[src/rtl/mon_sense_sequencer_if.sv]
// Request/status bundle between the monitor-enable logic and the shared-ADC sense sequencer.
interface mon_sense_sequencer_if #(
  parameter int N_CH  = 4,
  parameter int TMO_W = 16,
  parameter int PER_W = 16
);
  localparam int CW = (N_CH > 1) ? $clog2(N_CH) : 1;

  logic [N_CH-1:0]  EN_sync;
  logic             MODE_PER;
  logic [PER_W-1:0] PERIOD;
  logic [TMO_W-1:0] TIMEOUT;
  logic             DONE;
  logic             mon_run;
  logic [CW-1:0]    ch_sel;
  logic             conv_valid;
  logic             timeout_err;
  logic [CW-1:0]    conv_ch;
  logic             busy;

  modport master (
    output EN_sync, MODE_PER, PERIOD, TIMEOUT, DONE,
    input  mon_run, ch_sel, conv_valid, timeout_err, conv_ch, busy
  );

  modport slave (
    input  EN_sync, MODE_PER, PERIOD, TIMEOUT, DONE,
    output mon_run, ch_sel, conv_valid, timeout_err, conv_ch, busy
  );
endinterface

[src/rtl/mon_sense_sequencer.sv]
// Round-robin arbiter that time-shares one ADC between N_CH monitor channels,
// running each conversion until synchronised DONE, timeout or enable drop.
module mon_sense_sequencer #(
  parameter int N_CH    = 4,
  parameter int TMO_W   = 16,
  parameter int PER_W   = 16,
  parameter int GAP_CYC = 2
) (
  input  logic                  HF_CLK,
  input  logic                  RST_sync,
  mon_sense_sequencer_if.slave  bus
);
  localparam int CW = (N_CH > 1) ? $clog2(N_CH) : 1;
  localparam int GW = (GAP_CYC > 1) ? $clog2(GAP_CYC) : 1;

  typedef enum logic [1:0] {IDLE, RUN, GAP} state_e;

  state_e           state_q, state_d;
  logic [1:0]       sync_q;
  logic             done_s;
  logic [N_CH-1:0]  en_prev_q;
  logic [N_CH-1:0]  pending_q, pending_d, clr_mask;
  logic [PER_W-1:0] per_cnt_q, per_cnt_d;
  logic             per_wrap;
  logic [TMO_W-1:0] tmo_cnt_q, tmo_cnt_d;
  logic [GW-1:0]    gap_cnt_q, gap_cnt_d;
  logic             armed_q, armed_d;
  logic [CW-1:0]    ch_sel_q, ch_sel_d;
  logic [CW-1:0]    last_q, last_d;
  logic [CW-1:0]    conv_ch_q, conv_ch_d;
  logic [CW-1:0]    winner;
  logic             mon_run_q, mon_run_d;
  logic             conv_valid_q, conv_valid_d;
  logic             timeout_err_q, timeout_err_d;
  logic             any_pend, gap_last, launch;
  logic             run_done, run_abort, run_tmo;

  assign done_s    = sync_q[1];
  assign any_pend  = |pending_q;
  assign gap_last  = (gap_cnt_q == GW'(GAP_CYC - 1));
  assign launch    = any_pend && ((state_q == IDLE) || ((state_q == GAP) && gap_last));
  assign run_done  = armed_q && done_s;
  assign run_abort = !bus.EN_sync[ch_sel_q];
  assign run_tmo   = (bus.TIMEOUT != '0) && (tmo_cnt_q == bus.TIMEOUT - TMO_W'(1));

  always_comb begin
    per_cnt_d = '0;
    per_wrap  = 1'b0;
    if (bus.MODE_PER && (bus.PERIOD != '0)) begin
      if (per_cnt_q >= bus.PERIOD - PER_W'(1)) per_wrap  = 1'b1;
      else                                     per_cnt_d = per_cnt_q + PER_W'(1);
    end
  end

  // New requests are applied after the completion clear so a same-cycle set survives.
  always_comb begin
    pending_d = (pending_q & ~clr_mask) | (bus.EN_sync & ~en_prev_q);
    if (per_wrap) pending_d = pending_d | bus.EN_sync;
    pending_d = pending_d & bus.EN_sync;
  end

  // Lowest pending index overall, overridden by the lowest one strictly above last_q.
  always_comb begin
    winner = '0;
    for (int i = N_CH - 1; i >= 0; i--)
      if (pending_q[i]) winner = CW'(i);
    for (int i = N_CH - 1; i >= 0; i--)
      if (pending_q[i] && (CW'(i) > last_q)) winner = CW'(i);
  end

  always_ff @(posedge HF_CLK or posedge RST_sync) begin
    if (RST_sync) begin
      sync_q    <= '0;
      en_prev_q <= '0;
      pending_q <= '0;
      per_cnt_q <= '0;
    end else begin
      sync_q    <= {sync_q[0], bus.DONE};
      en_prev_q <= bus.EN_sync;
      pending_q <= pending_d;
      per_cnt_q <= per_cnt_d;
    end
  end

  always_ff @(posedge HF_CLK or posedge RST_sync) begin
    if (RST_sync) begin
      state_q       <= IDLE;
      tmo_cnt_q     <= '0;
      gap_cnt_q     <= '0;
      armed_q       <= 1'b0;
      ch_sel_q      <= '0;
      last_q        <= CW'(N_CH - 1);
      conv_ch_q     <= '0;
      mon_run_q     <= 1'b0;
      conv_valid_q  <= 1'b0;
      timeout_err_q <= 1'b0;
    end else begin
      state_q       <= state_d;
      tmo_cnt_q     <= tmo_cnt_d;
      gap_cnt_q     <= gap_cnt_d;
      armed_q       <= armed_d;
      ch_sel_q      <= ch_sel_d;
      last_q        <= last_d;
      conv_ch_q     <= conv_ch_d;
      mon_run_q     <= mon_run_d;
      conv_valid_q  <= conv_valid_d;
      timeout_err_q <= timeout_err_d;
    end
  end

  // GAP can launch straight into RUN so mon_run stays low for exactly GAP_CYC cycles.
  always_comb begin
    state_d = state_q;
    case (state_q)
      IDLE:    if (launch) state_d = RUN;
      RUN:     if (run_done || run_abort || run_tmo) state_d = GAP;
      GAP:     if (gap_last) state_d = launch ? RUN : IDLE;
      default: state_d = IDLE;
    endcase
  end

  always_comb begin
    ch_sel_d      = ch_sel_q;
    last_d        = last_q;
    conv_ch_d     = conv_ch_q;
    conv_valid_d  = 1'b0;
    timeout_err_d = 1'b0;
    clr_mask      = '0;
    tmo_cnt_d     = tmo_cnt_q;
    armed_d       = armed_q;
    gap_cnt_d     = '0;
    mon_run_d     = (state_d == RUN);
    case (state_q)
      RUN: begin
        armed_d = armed_q | ~done_s;
        if (tmo_cnt_q != '1) tmo_cnt_d = tmo_cnt_q + TMO_W'(1);
        if (run_done) begin
          conv_valid_d       = 1'b1;
          conv_ch_d          = ch_sel_q;
          clr_mask[ch_sel_q] = 1'b1;
        end else if (run_abort) begin
          clr_mask[ch_sel_q] = 1'b1;
        end else if (run_tmo) begin
          timeout_err_d      = 1'b1;
          conv_ch_d          = ch_sel_q;
          clr_mask[ch_sel_q] = 1'b1;
        end
      end
      GAP:     gap_cnt_d = gap_cnt_q + GW'(1);
      default: ;
    endcase
    if (launch) begin
      ch_sel_d  = winner;
      last_d    = winner;
      tmo_cnt_d = '0;
      armed_d   = 1'b0;
    end
  end

  assign bus.mon_run     = mon_run_q;
  assign bus.ch_sel      = ch_sel_q;
  assign bus.conv_valid  = conv_valid_q;
  assign bus.timeout_err = timeout_err_q;
  assign bus.conv_ch     = conv_ch_q;
  assign bus.busy        = (state_q != IDLE) || any_pend;
endmodule
[src/flat_wrapper.sv]
// flat-port wrapper written by rule: the top's interface ports become plain ports
module mon_sense_sequencer_flat 
#(
  parameter int N_CH    = 4,
  parameter int TMO_W   = 16,
  parameter int PER_W   = 16,
  parameter int GAP_CYC = 2
)
  (HF_CLK, RST_sync, bus_EN_sync, bus_MODE_PER, bus_PERIOD, bus_TIMEOUT, bus_DONE, bus_mon_run, bus_ch_sel, bus_conv_valid, bus_timeout_err, bus_conv_ch, bus_busy);
  mon_sense_sequencer_if #(.N_CH(N_CH), .TMO_W(TMO_W), .PER_W(PER_W)) bus_i ();
  input  logic HF_CLK;
  input  logic RST_sync;
  input wire logic [$bits(bus_i.EN_sync)-1:0] bus_EN_sync;
  input wire logic [$bits(bus_i.MODE_PER)-1:0] bus_MODE_PER;
  input wire logic [$bits(bus_i.PERIOD)-1:0] bus_PERIOD;
  input wire logic [$bits(bus_i.TIMEOUT)-1:0] bus_TIMEOUT;
  input wire logic [$bits(bus_i.DONE)-1:0] bus_DONE;
  output wire logic [$bits(bus_i.mon_run)-1:0] bus_mon_run;
  output wire logic [$bits(bus_i.ch_sel)-1:0] bus_ch_sel;
  output wire logic [$bits(bus_i.conv_valid)-1:0] bus_conv_valid;
  output wire logic [$bits(bus_i.timeout_err)-1:0] bus_timeout_err;
  output wire logic [$bits(bus_i.conv_ch)-1:0] bus_conv_ch;
  output wire logic [$bits(bus_i.busy)-1:0] bus_busy;
  assign bus_i.EN_sync = bus_EN_sync;
  assign bus_i.MODE_PER = bus_MODE_PER;
  assign bus_i.PERIOD = bus_PERIOD;
  assign bus_i.TIMEOUT = bus_TIMEOUT;
  assign bus_i.DONE = bus_DONE;
  assign bus_mon_run = bus_i.mon_run;
  assign bus_ch_sel = bus_i.ch_sel;
  assign bus_conv_valid = bus_i.conv_valid;
  assign bus_timeout_err = bus_i.timeout_err;
  assign bus_conv_ch = bus_i.conv_ch;
  assign bus_busy = bus_i.busy;
  mon_sense_sequencer #(.N_CH(N_CH), .TMO_W(TMO_W), .PER_W(PER_W), .GAP_CYC(GAP_CYC)) u_core (.HF_CLK(HF_CLK), .RST_sync(RST_sync), .bus(bus_i));
endmodule
[config.mk]
export PLATFORM = asap7
export DESIGN_NAME = mon_sense_sequencer_flat
export DESIGN_NICKNAME = d
export VERILOG_FILES = /design/src/rtl/mon_sense_sequencer_if.sv /design/src/rtl/mon_sense_sequencer.sv /design/src/flat_wrapper.sv
export SDC_FILE = /design/constraint.sdc
export NUM_CORES = 1
export LEC_CHECK = 0
export BUFFER_PORTS_ARGS = -buffer_cell BUFx2_ASAP7_75t_R
export CAP_MARGIN = 20
export CORE_MARGIN = 1.5
export CORE_UTILIZATION = 55
export CORNER = WC
export DETAILED_ROUTE_END_ITERATION = 16
export HOLD_SLACK_MARGIN = 15.0
export PLACE_DENSITY = 0.82
export SETUP_SLACK_MARGIN = 50.0
export SKIP_LAST_GASP = 1
export SYNTH_ARGS = -nofsm -noshare
export SYNTH_HDL_FRONTEND = slang
export SYNTH_SLANG_ARGS = --single-unit
[constraint.sdc]
# times in ps, capacitances in fF
create_clock -name HF_CLK -period 710 [get_ports HF_CLK]
set_input_delay 0 -clock HF_CLK [delete_from_list [all_inputs] [get_ports HF_CLK]]
set_output_delay 0 -clock HF_CLK [all_outputs]
set_load 5 [all_outputs]
Word-level counts from Yosys, hierarchy flattened
Index checks and enable logic that the tools add are counted.

Equal/unequal tests: 5. Multiplexer cells: 40. $lt $le $gt $ge: 6. Bitwise operators: 9. Reductions and logical operators: 25. Add/subtract/negate cells: 5.

Operators by type and width (count): $mux 16 (5); $add 16x1->16 const B (2); $reduce_bool 16->1 (2); $sub 16x1->16 const B (2); $mux 2 (13); $mux 4 (5); $eq 16x16->1 (1); $ge 16x16->1 (1); $ne 16x16->1 const B (1); $mux 1 (14); $and 4x4->4 (3); $reduce_bool 2->1 (5); $logic_and 1x1->1 (9); $not 4->4 (2); $or 4x4->4 (2); $pmux 2 s3 (1); $eq 2x1->1 const B (2); $gt 2x2->1 const A (2); $logic_or 1x1->1 (4); $reduce_or 4->1 (1); $lt 2x3->1 const B (1); $reduce_and 3->1 (1); $bmux 1 s2 (1); $demux 1 s2 (1); other kinds (9) (9).

Output and inout port bits: 8. Register bits: 55. Input bits: 40.

Logic depth before layout (Yosys ltp)
Gate-level depths: netlist of run 1.

Depth after elaboration: 14. Gate-level depth with buffers: 11. Gate-level depth less buffers: 8.

Worst setup path before layout of run 1
No wires, ideal clock.

Path kind: reg2reg. Start point: register u_core.per_cnt_q[2]. End point: register u_core.per_cnt_q[15]. Library setup time: 33.8 ps. Path slack: 94.3 ps. Arrival: 581.9 ps. Cell stages (with the launch flop): 9. Cells stage by stage: DFFASRHQNx1 > OR5x1 > OR3x1 > OR4x1 > OR3x1 > OR2x2 > OR3x1 > XNOR2x2 > AND2x2.

Cells in the longest elaborated chain, start to end: 3. Elaborated cells on any way between the ends: 4. Classes of those cells: 1 x add/sub; 1 x order compare; 2 x mux.

RTL lines: start, declared (line mon_sense_sequencer.sv:23) `logic [PER_W-1:0] per_cnt_q, per_cnt_d;`; start signal, assigned (line mon_sense_sequencer.sv:81) `per_cnt_q <= per_cnt_d;`; $add 16x1->16 or $ge 16x16->1 (tied branches) (line mon_sense_sequencer.sv:51, mon_sense_sequencer.sv:50); $mux 16 * (line mon_sense_sequencer.sv:50) `if (per_cnt_q >= bus.PERIOD - PER_W'(1)) per_wrap = 1'b1;`; $mux 16 * (line mon_sense_sequencer.sv:49) `if (bus.MODE_PER && (bus.PERIOD != '0)) begin`; net u_core.per_cnt_d[15] (line mon_sense_sequencer.sv:23).

The timed path passes the listed nets; every way through them passes the cells marked *. A chain may end at the register's enable or synchronous reset.

Worst setup path in the final report of run 1
Start point: register u_core.per_cnt_q[3]. End point: register u_core.per_cnt_q[15].

The elaborated chain is that of the path after synthesis.

==> results.sh, run 1 <==
export IMPL_clkTransAtPathRegs_ps=77
export IMPL_postSynthCellCount=430
export IMPL_tns_ps=0
export IMPL_final_nets=604
export IMPL_final_cells=639
export IMPL_arrival_ps=711
export IMPL_cts_sinks=54
export IMPL_slew_viol_final=0
export IMPL_port_buffers=47
export IMPL_peakVddDrop_uv=2510
export IMPL_synth_distinct_cells=36
export IMPL_vias=4473
export IMPL_num_rows=37
export IMPL_worst_setup_path_start_kind="register"
export IMPL_drtIter0Drc=117
export IMPL_cp_end_kind="register"
export IMPL_max_slew_margin=0.279
export IMPL_syn_cell_area_sq_um=58.5
export IMPL_wl_um=1080
export IMPL_gp_congestion=0.532
export IMPL_drive_gt1_frac=0.375
export IMPL_design_die_area_sq_um=177
export IMPL_die_h_um=13.3
export IMPL_overflow=0
export IMPL_drc=0
export IMPL_ff2ff_setup_slack_ps=64
export IMPL_worst_pin_slew_ps=231
export IMPL_reg2reg_to="u_core.per_cnt_q[15]"
export IMPL_yosys_register_bits=54
export IMPL_leakagePower_nw=658
export IMPL_path_class="register to register"
export IMPL_avgRoutedWirePerCell_um=1.69
export IMPL_whs_endpoint="u_core.pending_q[1]"
export IMPL_yosys_top_cells_area="DFFASRHQNx1 35%, OR3x1 5.5%, XOR2x2 5.5%"
export IMPL_power_density_mw_per_mm2=2830
export IMPL_r2r_start="u_core.per_cnt_q[3]"
export IMPL_grt_max_degree=35
export IMPL_root_buffer="BUFx2"
export IMPL_grt_use_total=0.0733
export IMPL_fmax_mhz=1550
export IMPL_hp_start="bus_MODE_PER"
export IMPL_outcome="finished clean"
export IMPL_antenna_left=0
export IMPL_initial_core_util=0.571
export IMPL_grt_pass1_wl_um=1820
export IMPL_synth_top_area_frac=0.350
export IMPL_synth_warnings=1
export IMPL_hp_class="input pin to register"
export IMPL_layout_min_cycle_time_ps=646
export IMPL_seq_area_frac_synth=0.350
export IMPL_clock_path_buffers=2
export IMPL_grt_pass1_vias=4151
export IMPL_layout_common_cells="99 x BUFx2, 54 x DFFASRHQNx1, 54 x TIEHIx1"
export IMPL_place_inst=593
export IMPL_die_w_um=13.3
export IMPL_core_area_sq_um=102
export IMPL_rsz0062_at_grt="true"
export IMPL_cts_tree="built"
export IMPL_worstPathRequired_ps=775
export IMPL_ios=48
export IMPL_hold_depth=6
export IMPL_rr_worst_depth=8
export IMPL_synth_avg_cell_area_sq_um=0.136
export IMPL_diodes=0
export IMPL_hold_violations=0
export IMPL_layout_commonest_cell="BUFx2"
export IMPL_clock_skew_ps=11.1
export IMPL_yosys_area_top_type="DFFASRHQNx1"
export IMPL_clk_latency_ps=89
export IMPL_drv_cap=0
export IMPL_viasPerCell=7.00
export IMPL_numCtsBuffers=5
export IMPL_dp_hpwl_um=810
export IMPL_h_tree_depth=2
export IMPL_critPathMaxFanout=5
export IMPL_finalSetupViolCount=0
export IMPL_fin_crit_sh=0.910
export IMPL_dr_pass1_iters=4
export IMPL_syn2layout_area_growth_pct=18.0
==> Yosys cell counts, drive strengths merged <==
cell type   n
NOR2        6
AO221       5
AOI22       1
OAI22       3
AO21       12
AOI21       9
AOI211      2
XNOR2      16
OR3        37
AND4        4
AND5        3
AO31        1
OR2        19
NAND3       2
OA33        3
OA21       14
NAND2      30
NOR3        4
OA31        5
AND2       14
AND3       35
TIEHI       1
INV        42
OA211      10
XOR2       20
BUF        21
OR5        10
OR4        18
OAI21      19
MAJ         1
AO32        5
OA22        3
DFFASRHQN  54
OA221       1
==> state kept, by name, indices dropped and copies added, names as in the netlist <==
register / cells
u_core.tmo_cnt_q: 16
u_core.bus.conv_valid: 1
u_core.en_prev_q: 4
u_core.bus.ch_sel: 2
u_core.bus.timeout_err: 1
u_core.sync_q: 2
u_core.last_q: 2
u_core.bus.mon_run: 1
u_core.pending_q: 4
u_core.armed_q: 1
u_core.gap_cnt_q: 1
u_core.per_cnt_q: 16
u_core.state_q: 1
u_core.bus.conv_ch: 2
==> worst max-delay path, cell delays in order (launching register included) <==
cell         delay (ps)
DFFASRHQNx1         130
OR5x1                98
OR3x1                71
OR4x1                82
OR3x1                65
OR2x2                48
OR3x1                53
XNOR2x2              47
AND2x2               28
==> area by class of cell <==
type	count	area (sq um)
well taps	74	2.16
clock buffers	5	0.365
multi-input cells	312	34.6
tie cells	54	2.36
flip-flops and latches	54	20.5
repair buffers	95	7.00
fillers	529	33.4
clock inverters	3	0.248
inverters	42	1.85
==> per-stage QoR <==
stage	utilization	power, mW	worst slack (ps)	hold slack [ps]	area (sq um)
2_1_floorplan	-	0.144	94.3	-18.9	60.8
3_3_place_gp	0.640	0.157	66.7	6.73	65.6
3_5_place_dp	0.640	0.159	53.2	7.15	65.6
4_1_cts	0.670	0.190	56.2	20.5	68.6
5_1_grt	0.674	0.202	48.6	20.1	69.1
6_report	0.674	0.195	63.7	21.6	69.1
==> routing by layer <==
| metal | track usage | routed length, um | vias to the layer above |
|---|---|---|---|
| M7 | 0 | 0 | - |
| M6 | 0 | 0 | 0 |
| M5 | 0.0207 | 39 | 0 |
| M4 | 0.0171 | 88 | 31 |
| M3 | 0.159 | 574 | 254 |
| M2 | 0.158 | 377 | 2438 |
| M1 | - | - | 1750 |
==> where the power goes <==
part           leakage (nW)  total, mW  switching [mW]  internal [mW]
registers               110     0.0715         0.00994         0.0615
logic                   539     0.0939          0.0528         0.0406
clock network          8.60     0.0301          0.0225        0.00755
==> cell families after synthesis <==
logic type               count (synthesis)  share of synthesized area
buffers and inverters                   63                     0.0588
flip-flops                              54                      0.350
other                                    1                   0.000748
AO/OA/AOI/OAI                           93                      0.198
XOR/XNOR                                36                     0.0987
AND/OR/NAND/NOR                        182                      0.292
adder cells (fa/ha/maj)                  1                    0.00224
==> worst max path at each step <==
stage	from	slack, ps	to	depth (start not counted)
floorplan	u_core.per_cnt_q[2]	94	u_core.per_cnt_q[15]	8
global placement	u_core.tmo_cnt_q[4]	67	u_core.tmo_cnt_q[13]	8
detailed placement	u_core.tmo_cnt_q[4]	53	u_core.tmo_cnt_q[13]	8
CTS	u_core.per_cnt_q[4]	56	u_core.per_cnt_q[15]	8
global route	u_core.per_cnt_q[3]	49	u_core.per_cnt_q[15]	8
finish	u_core.per_cnt_q[3]	64	u_core.per_cnt_q[15]	8
==> repair_timing <==
action | in CTS | in global routing
setup buffers | 0 | 5
hold endpoints to repair | 57 | 0
resized for setup | 1 | 0
setup endpoints to repair | 2 | 3
hold buffers | 33 | 0
pin swaps | 0 | 1
(Power assumes the default switching activity.)
==> inputs of run 2 (changes only) <==
==> constraint.sdc (replaced) <==
# times in ps, capacitances in fF
create_clock -name HF_CLK -period 710 [get_ports HF_CLK]
set_input_delay 142 -clock HF_CLK [delete_from_list [all_inputs] [get_ports HF_CLK]]
set_output_delay 142 -clock HF_CLK [all_outputs]
set_load 5 [all_outputs]
==> run 2 against run 1 <==
Against the previous run:
- via count down 2.6%
- hold slack better by 19 ps
- sequential share of layout area rose by 0.80 points
- die area did not move
- maximum frequency up 1.6%
- clock-buffer cell count up 1
- non-clock buffer count fell by 27
- wire length is 4.5% lower
- clock power shrank 7.3%
- utilization shrank 1.8 points
- register-to-register slack improved by 10 ps
==> results.sh, run 2 (synthesized netlist as in run 1, its figures left out) <==
export IMPL_outcome="finished clean"
export IMPL_cts_sinks=54
export IMPL_power_density_mw_per_mm2=2790
export IMPL_dr_pass1_iters=3
export IMPL_hold_violations=0
export IMPL_fillCellCount=535
export IMPL_post_route_util=0.656
export IMPL_path_class="register to register"
export IMPL_avgRoutedWirePerCell_um=1.69
export IMPL_clock_skew_ps=11.5
export IMPL_initial_core_util=0.571
export IMPL_fmax_mhz=1570
export IMPL_hold_ws_ps=40.7
export IMPL_swShare=0.436
export IMPL_p_int_uw=105
export IMPL_cts_tree="built"
export IMPL_design_die_area_sq_um=177
export IMPL_h_tree_depth=2
export IMPL_die_w_um=13.3
export IMPL_grt_use_total=0.0689
export IMPL_dp_hpwl_um=829
export IMPL_worstPathRequired_ps=768
export IMPL_syn2layout_area_growth_pct=14.9
export IMPL_core_area_sq_um=102
export IMPL_gp_congestion=0.528
export IMPL_layout_min_cycle_time_ps=636
export IMPL_max_slew_margin=0.180
export IMPL_peakVddDrop_uv=2270
export IMPL_cts_hold_buf=0
export IMPL_wl_um=1030
export IMPL_rsz0062_at_grt="false"
export IMPL_slew_viol_final=0
export IMPL_seqPwrFrac=0.382
export IMPL_diodes=0
export IMPL_ios=48
export IMPL_post_dp_cell_area_sq_um=66.6
export IMPL_numCtsBuffers=5
export IMPL_antenna_left=0
export IMPL_layout_common_cells="73 x BUFx2, 54 x DFFASRHQNx1, 54 x TIEHIx1"
export IMPL_pwr_share_comb=0.469
export IMPL_slowest_stage="DFFASRHQNx1"
export IMPL_layout_commonest_cell="BUFx2"
export IMPL_final_area_sq_um=67.2
export IMPL_top_regs="u_core.per_cnt_q (16), u_core.tmo_cnt_q (16)"
export IMPL_num_rows=37
export IMPL_drc=0
export IMPL_grt_pass1_vias=4001
export IMPL_grt_max_degree=41
export IMPL_die_h_um=13.3
export IMPL_drv_cap=0
export IMPL_leakagePower_nw=643
export IMPL_port_buffers=47
export IMPL_root_buffer="BUFx2"
export IMPL_crit_chain="OR5x1, OR5x1, OR5x1, NAND2x1, BUFx2, OR3x1, XOR2x2, AND2x2"
export IMPL_cp_slowest_stage_delay_ps=124
export IMPL_fin_crit_sh=0.896
export IMPL_clock_path_buffers=2
export IMPL_hp_class="input pin to register"
export IMPL_grt_pass1_wl_um=1710
export IMPL_cts_setup_buffers=0
export IMPL_clk_latency_ps=88
export IMPL_overflow=0
export IMPL_viasPerCell=7.13
export IMPL_power_switching_uw=81.8
export IMPL_vias=4356
export IMPL_critPathMaxFanout=10
export IMPL_drtIter0Drc=102
export IMPL_cp_end_kind="register"
export IMPL_final_nets=577
export IMPL_clkTransAtPathRegs_ps=72
export IMPL_worst_pin_slew_ps=262
export IMPL_clkPwrFrac=0.149
export IMPL_worst_setup_path_start_kind="register"
export IMPL_cts_resized_gates=0
export IMPL_arrival_ps=695
export IMPL_drive_gt1_frac=0.341
export IMPL_crit_top_cell="OR5x1"
export IMPL_finalSetupViolCount=0
[run 2: layout make-up]
class                      count  area (sq um)  share of cell area
inverter                      42          1.85              0.0275
clock buffer                   6         0.437             0.00650
timing repair buffer          68          5.03              0.0748
multi-input combinational    312          34.8               0.518
tap                           74          2.16              0.0321
sequential                    54          20.5               0.304
clock inverter                 1        0.0875             0.00130
tie                           54          2.36              0.0351
[run 2: worst max-delay path: cells and delay by family, from the launching register on]
family | cells | cell delay (ps)
and+or+nand+nor | 6 | 383
DFF | 1 | 124
buffers and inverters | 1 | 63
xor gates and xnor gates | 1 | 37
[run 2: per-layer routing]
metal  part of all wire  wire length, um  GRT usage
M5                0.037               38     0.0214
M3                 0.53              545      0.146
M6                    0                0          0
M4                0.083               86     0.0162
M7                    0                0          0
M2                 0.35              359      0.150
[run 2: through the flow]
stage | std cells | power (mW) | setup WS [ps] | TNS (ps)
global placement | 603 | 0.159 | 6.73 | 0
detailed placement | 603 | 0.161 | -0.810 | -1.01
finish | 611 | 0.187 | 73.8 | 0
CTS | 610 | 0.187 | 64.3 | 0
floorplan | 483 | 0.145 | 47.8 | 0
global route | 611 | 0.194 | 56.6 | 0
[run 2: power by group through the flow]
stage          clock network [mW]  registers, mW  logic, mW
6_report                   0.0279         0.0716     0.0880
3_3_place_gp                    0         0.0729     0.0860
2_1_floorplan                   0         0.0703     0.0746
4_1_cts                    0.0280         0.0715     0.0878
5_1_grt                    0.0299         0.0721     0.0920
3_5_place_dp                    0         0.0731     0.0876
[run 2: final timing paths]
kind | startpoint | end | slack, ps | cells past startpoint
worst min register to register | u_core.sync_q[0] | u_core.sync_q[1] | 69 | 1
worst min-delay path | bus_DONE | u_core.sync_q[0] | 41 | 1
min in group asynchronous | RST_sync | u_core.per_cnt_q[1] | 110 | 2
worst max-delay path | u_core.tmo_cnt_q[4] | u_core.tmo_cnt_q[9] | 74 | 8
max in group asynchronous | RST_sync | u_core.tmo_cnt_q[15] | 423 | 3
worst max register to register | u_core.tmo_cnt_q[4] | u_core.tmo_cnt_q[9] | 74 | 8
==> inputs of run 3 (changes only) <==
--- a/config.mk
+++ b/config.mk
@@ -12,6 +12,7 @@
 export CORNER = WC
 export DETAILED_ROUTE_END_ITERATION = 16
 export HOLD_SLACK_MARGIN = 15.0
+export MAX_ROUTING_LAYER = M5
 export PLACE_DENSITY = 0.82
 export SETUP_SLACK_MARGIN = 50.0
 export SKIP_LAST_GASP = 1
==> run 3 against run 2 <==
Against the previous run:
- clock-buffer cell count stayed put
- total power is 1.2% higher
- die area did not move
- critical path type unchanged
- wire length rose by 0.58%
- cell count unchanged
- clock power rose by 8.2%
- via count shrank 1.4%
- utilization up 0.085 points
- register-to-register slack better by 9 ps
- critical endpoint is now u_core.per_cnt_q[15]
- largest power group unchanged
- highest routed layer unchanged
- maximum frequency up 1.4%
- setup slack better by 8.9 ps
- sequential power hardly changed
==> results.sh, run 3 (synthesized netlist as in run 1, its figures left out) <==
export IMPL_swShare=0.430
export IMPL_layout_min_cycle_time_ps=627
export IMPL_dp_slack_ps=-0.845
export IMPL_cts_setup_buffers=0
export IMPL_grt_max_degree=41
export IMPL_h_tree_depth=2
export IMPL_seqPwrFrac=0.377
export IMPL_worst_pin_slew_ps=267
export IMPL_viasPerCell=7.03
export IMPL_die_h_um=13.3
export IMPL_grt_pass1_wl_um=1770
export IMPL_design_die_area_sq_um=177
export IMPL_cts_tree="built"
export IMPL_fin_crit_sh=0.884
export IMPL_clock_path_buffers=2
export IMPL_outcome="finished clean"
export IMPL_cts_sinks=54
export IMPL_vias=4296
export IMPL_initial_core_util=0.571
export IMPL_hold_violations=0
export IMPL_layout_common_cells="72 x BUFx2, 54 x DFFASRHQNx1, 54 x TIEHIx1"
export IMPL_wl_m2_um=378
export IMPL_finalSetupViolCount=0
export IMPL_dr_pass1_iters=4
export IMPL_top_layer="M5"
export IMPL_worstPathRequired_ps=771
export IMPL_max_slew_margin=0.165
export IMPL_ios=48
export IMPL_layout_commonest_cell="BUFx2"
export IMPL_root_buffer="BUFx2"
export IMPL_power_switching_uw=81.5
export IMPL_grt_use_total=0.0931
export IMPL_crit_chain="OR5x1, OR3x1, OR4x1, OR3x1, OR2x2, OR3x1, XNOR2x2, AND2x4"
export IMPL_fillCellCount=551
export IMPL_numCtsBuffers=5
export IMPL_die_w_um=13.3
export IMPL_rsz0062_at_grt="false"
export IMPL_overflow=0
export IMPL_final_nets=577
export IMPL_num_rows=37
export IMPL_cp_slowest_stage_delay_ps=110
export IMPL_gp_congestion=0.550
export IMPL_grt_pass1_vias=4100
export IMPL_crit_top_cell="OR3x1"
export IMPL_cp_end_kind="register"
export IMPL_fmax_mhz=1590
export IMPL_drv_cap=0
export IMPL_slowest_stage="DFFASRHQNx1"
export IMPL_cts_resized_gates=0
export IMPL_wl_um=1040
export IMPL_arrival_ps=688
export IMPL_antenna_left=0
export IMPL_power_density_mw_per_mm2=2820
export IMPL_cp_top_family="simple AND/OR/NAND/NOR gates"
export IMPL_drive_gt1_frac=0.341
export IMPL_top_regs="u_core.per_cnt_q (16), u_core.tmo_cnt_q (16)"
export IMPL_clkTransAtPathRegs_ps=68
export IMPL_drc=0
export IMPL_leakagePower_nw=645
export IMPL_path_class="register to register"
export IMPL_dp_hpwl_um=839
export IMPL_wl_m3_um=548
export IMPL_hp_class="input pin to register"
export IMPL_worst_setup_path_start_kind="register"
export IMPL_syn2layout_area_growth_pct=15.1
export IMPL_pwr_share_comb=0.463
export IMPL_power_uw=190
export IMPL_peakVddDrop_uv=2350
export IMPL_clkPwrFrac=0.159
export IMPL_path_buf_inv=0
export IMPL_cts_hold_buf=0
export IMPL_wl_m4_um=68
export IMPL_slew_viol_final=0
export IMPL_core_area_sq_um=102
export IMPL_setup_ws_ps=82.7
export IMPL_avgRoutedWirePerCell_um=1.70
export IMPL_drtIter0Drc=111
export IMPL_p_int_uw=108
export IMPL_diodes=0
export IMPL_clock_skew_ps=9.29
export IMPL_critPathMaxFanout=5
export IMPL_port_buffers=47
export IMPL_clk_latency_ps=86
[run 3: changes by cell type in the layout (fill, tap and decap cells not counted)]
cell,delta
BUFx2,-1
BUFx8,+1
INVx3,+1
INVx4,-1
[run 3: power by group through the flow]
stage	clock network, mW	registers [mW]	logic [mW]
2_1_floorplan	0	0.0703	0.0746
5_1_grt	0.0323	0.0725	0.0926
6_report	0.0302	0.0716	0.0879
3_5_place_dp	0	0.0733	0.0876
4_1_cts	0.0304	0.0716	0.0878
3_3_place_gp	0	0.0729	0.0860
[run 3: worst paths after layout]
path	start	to	slack, ps	cells past startpoint
max	u_core.per_cnt_q[4]	u_core.per_cnt_q[15]	83	8
min	bus_DONE	u_core.sync_q[0]	43	1
max reg2reg	u_core.per_cnt_q[4]	u_core.per_cnt_q[15]	83	8
min reg2reg	u_core.sync_q[0]	u_core.sync_q[1]	68	1
max in group asynchronous	RST_sync	u_core.tmo_cnt_q[14]	420	3
min in group asynchronous	RST_sync	u_core.per_cnt_q[3]	109	2
[run 3: per-layer routing]
metal / vias to the layer above / track usage
M5: 0 / 0.0214
M6: 0 / -
M2: 2355 / 0.161
M4: 36 / 0.0118
M1: 1695 / -
M7: - / -
M3: 210 / 0.152
[run 3: metrics by stage]
stage | instance area [sq um] | utilization | cells | hold WS, ps | TNS (ps)
global placement | 66.6 | 0.650 | 603 | 69.2 | 0
finish | 67.3 | 0.657 | 611 | 43.3 | 0
CTS | 67.3 | 0.656 | 610 | 42.6 | 0
floorplan | 61.4 | - | 483 | 67.2 | 0
detailed placement | 66.6 | 0.650 | 603 | 70.2 | -1.41
global route | 67.3 | 0.657 | 611 | 37.9 | 0
[run 3: final cells by class]
class,instances,area (sq um),share of cell area
Clock buffer,6,0.539,0.00801
Clock inverter,1,0.0729,0.00108
Inverter,42,1.85,0.0275
Multi-Input combinational cell,312,34.8,0.518
Sequential cell,54,20.5,0.304
Tap cell,74,2.16,0.0320
Tie cell,54,2.36,0.0351
Timing Repair Buffer,68,5.03,0.0747
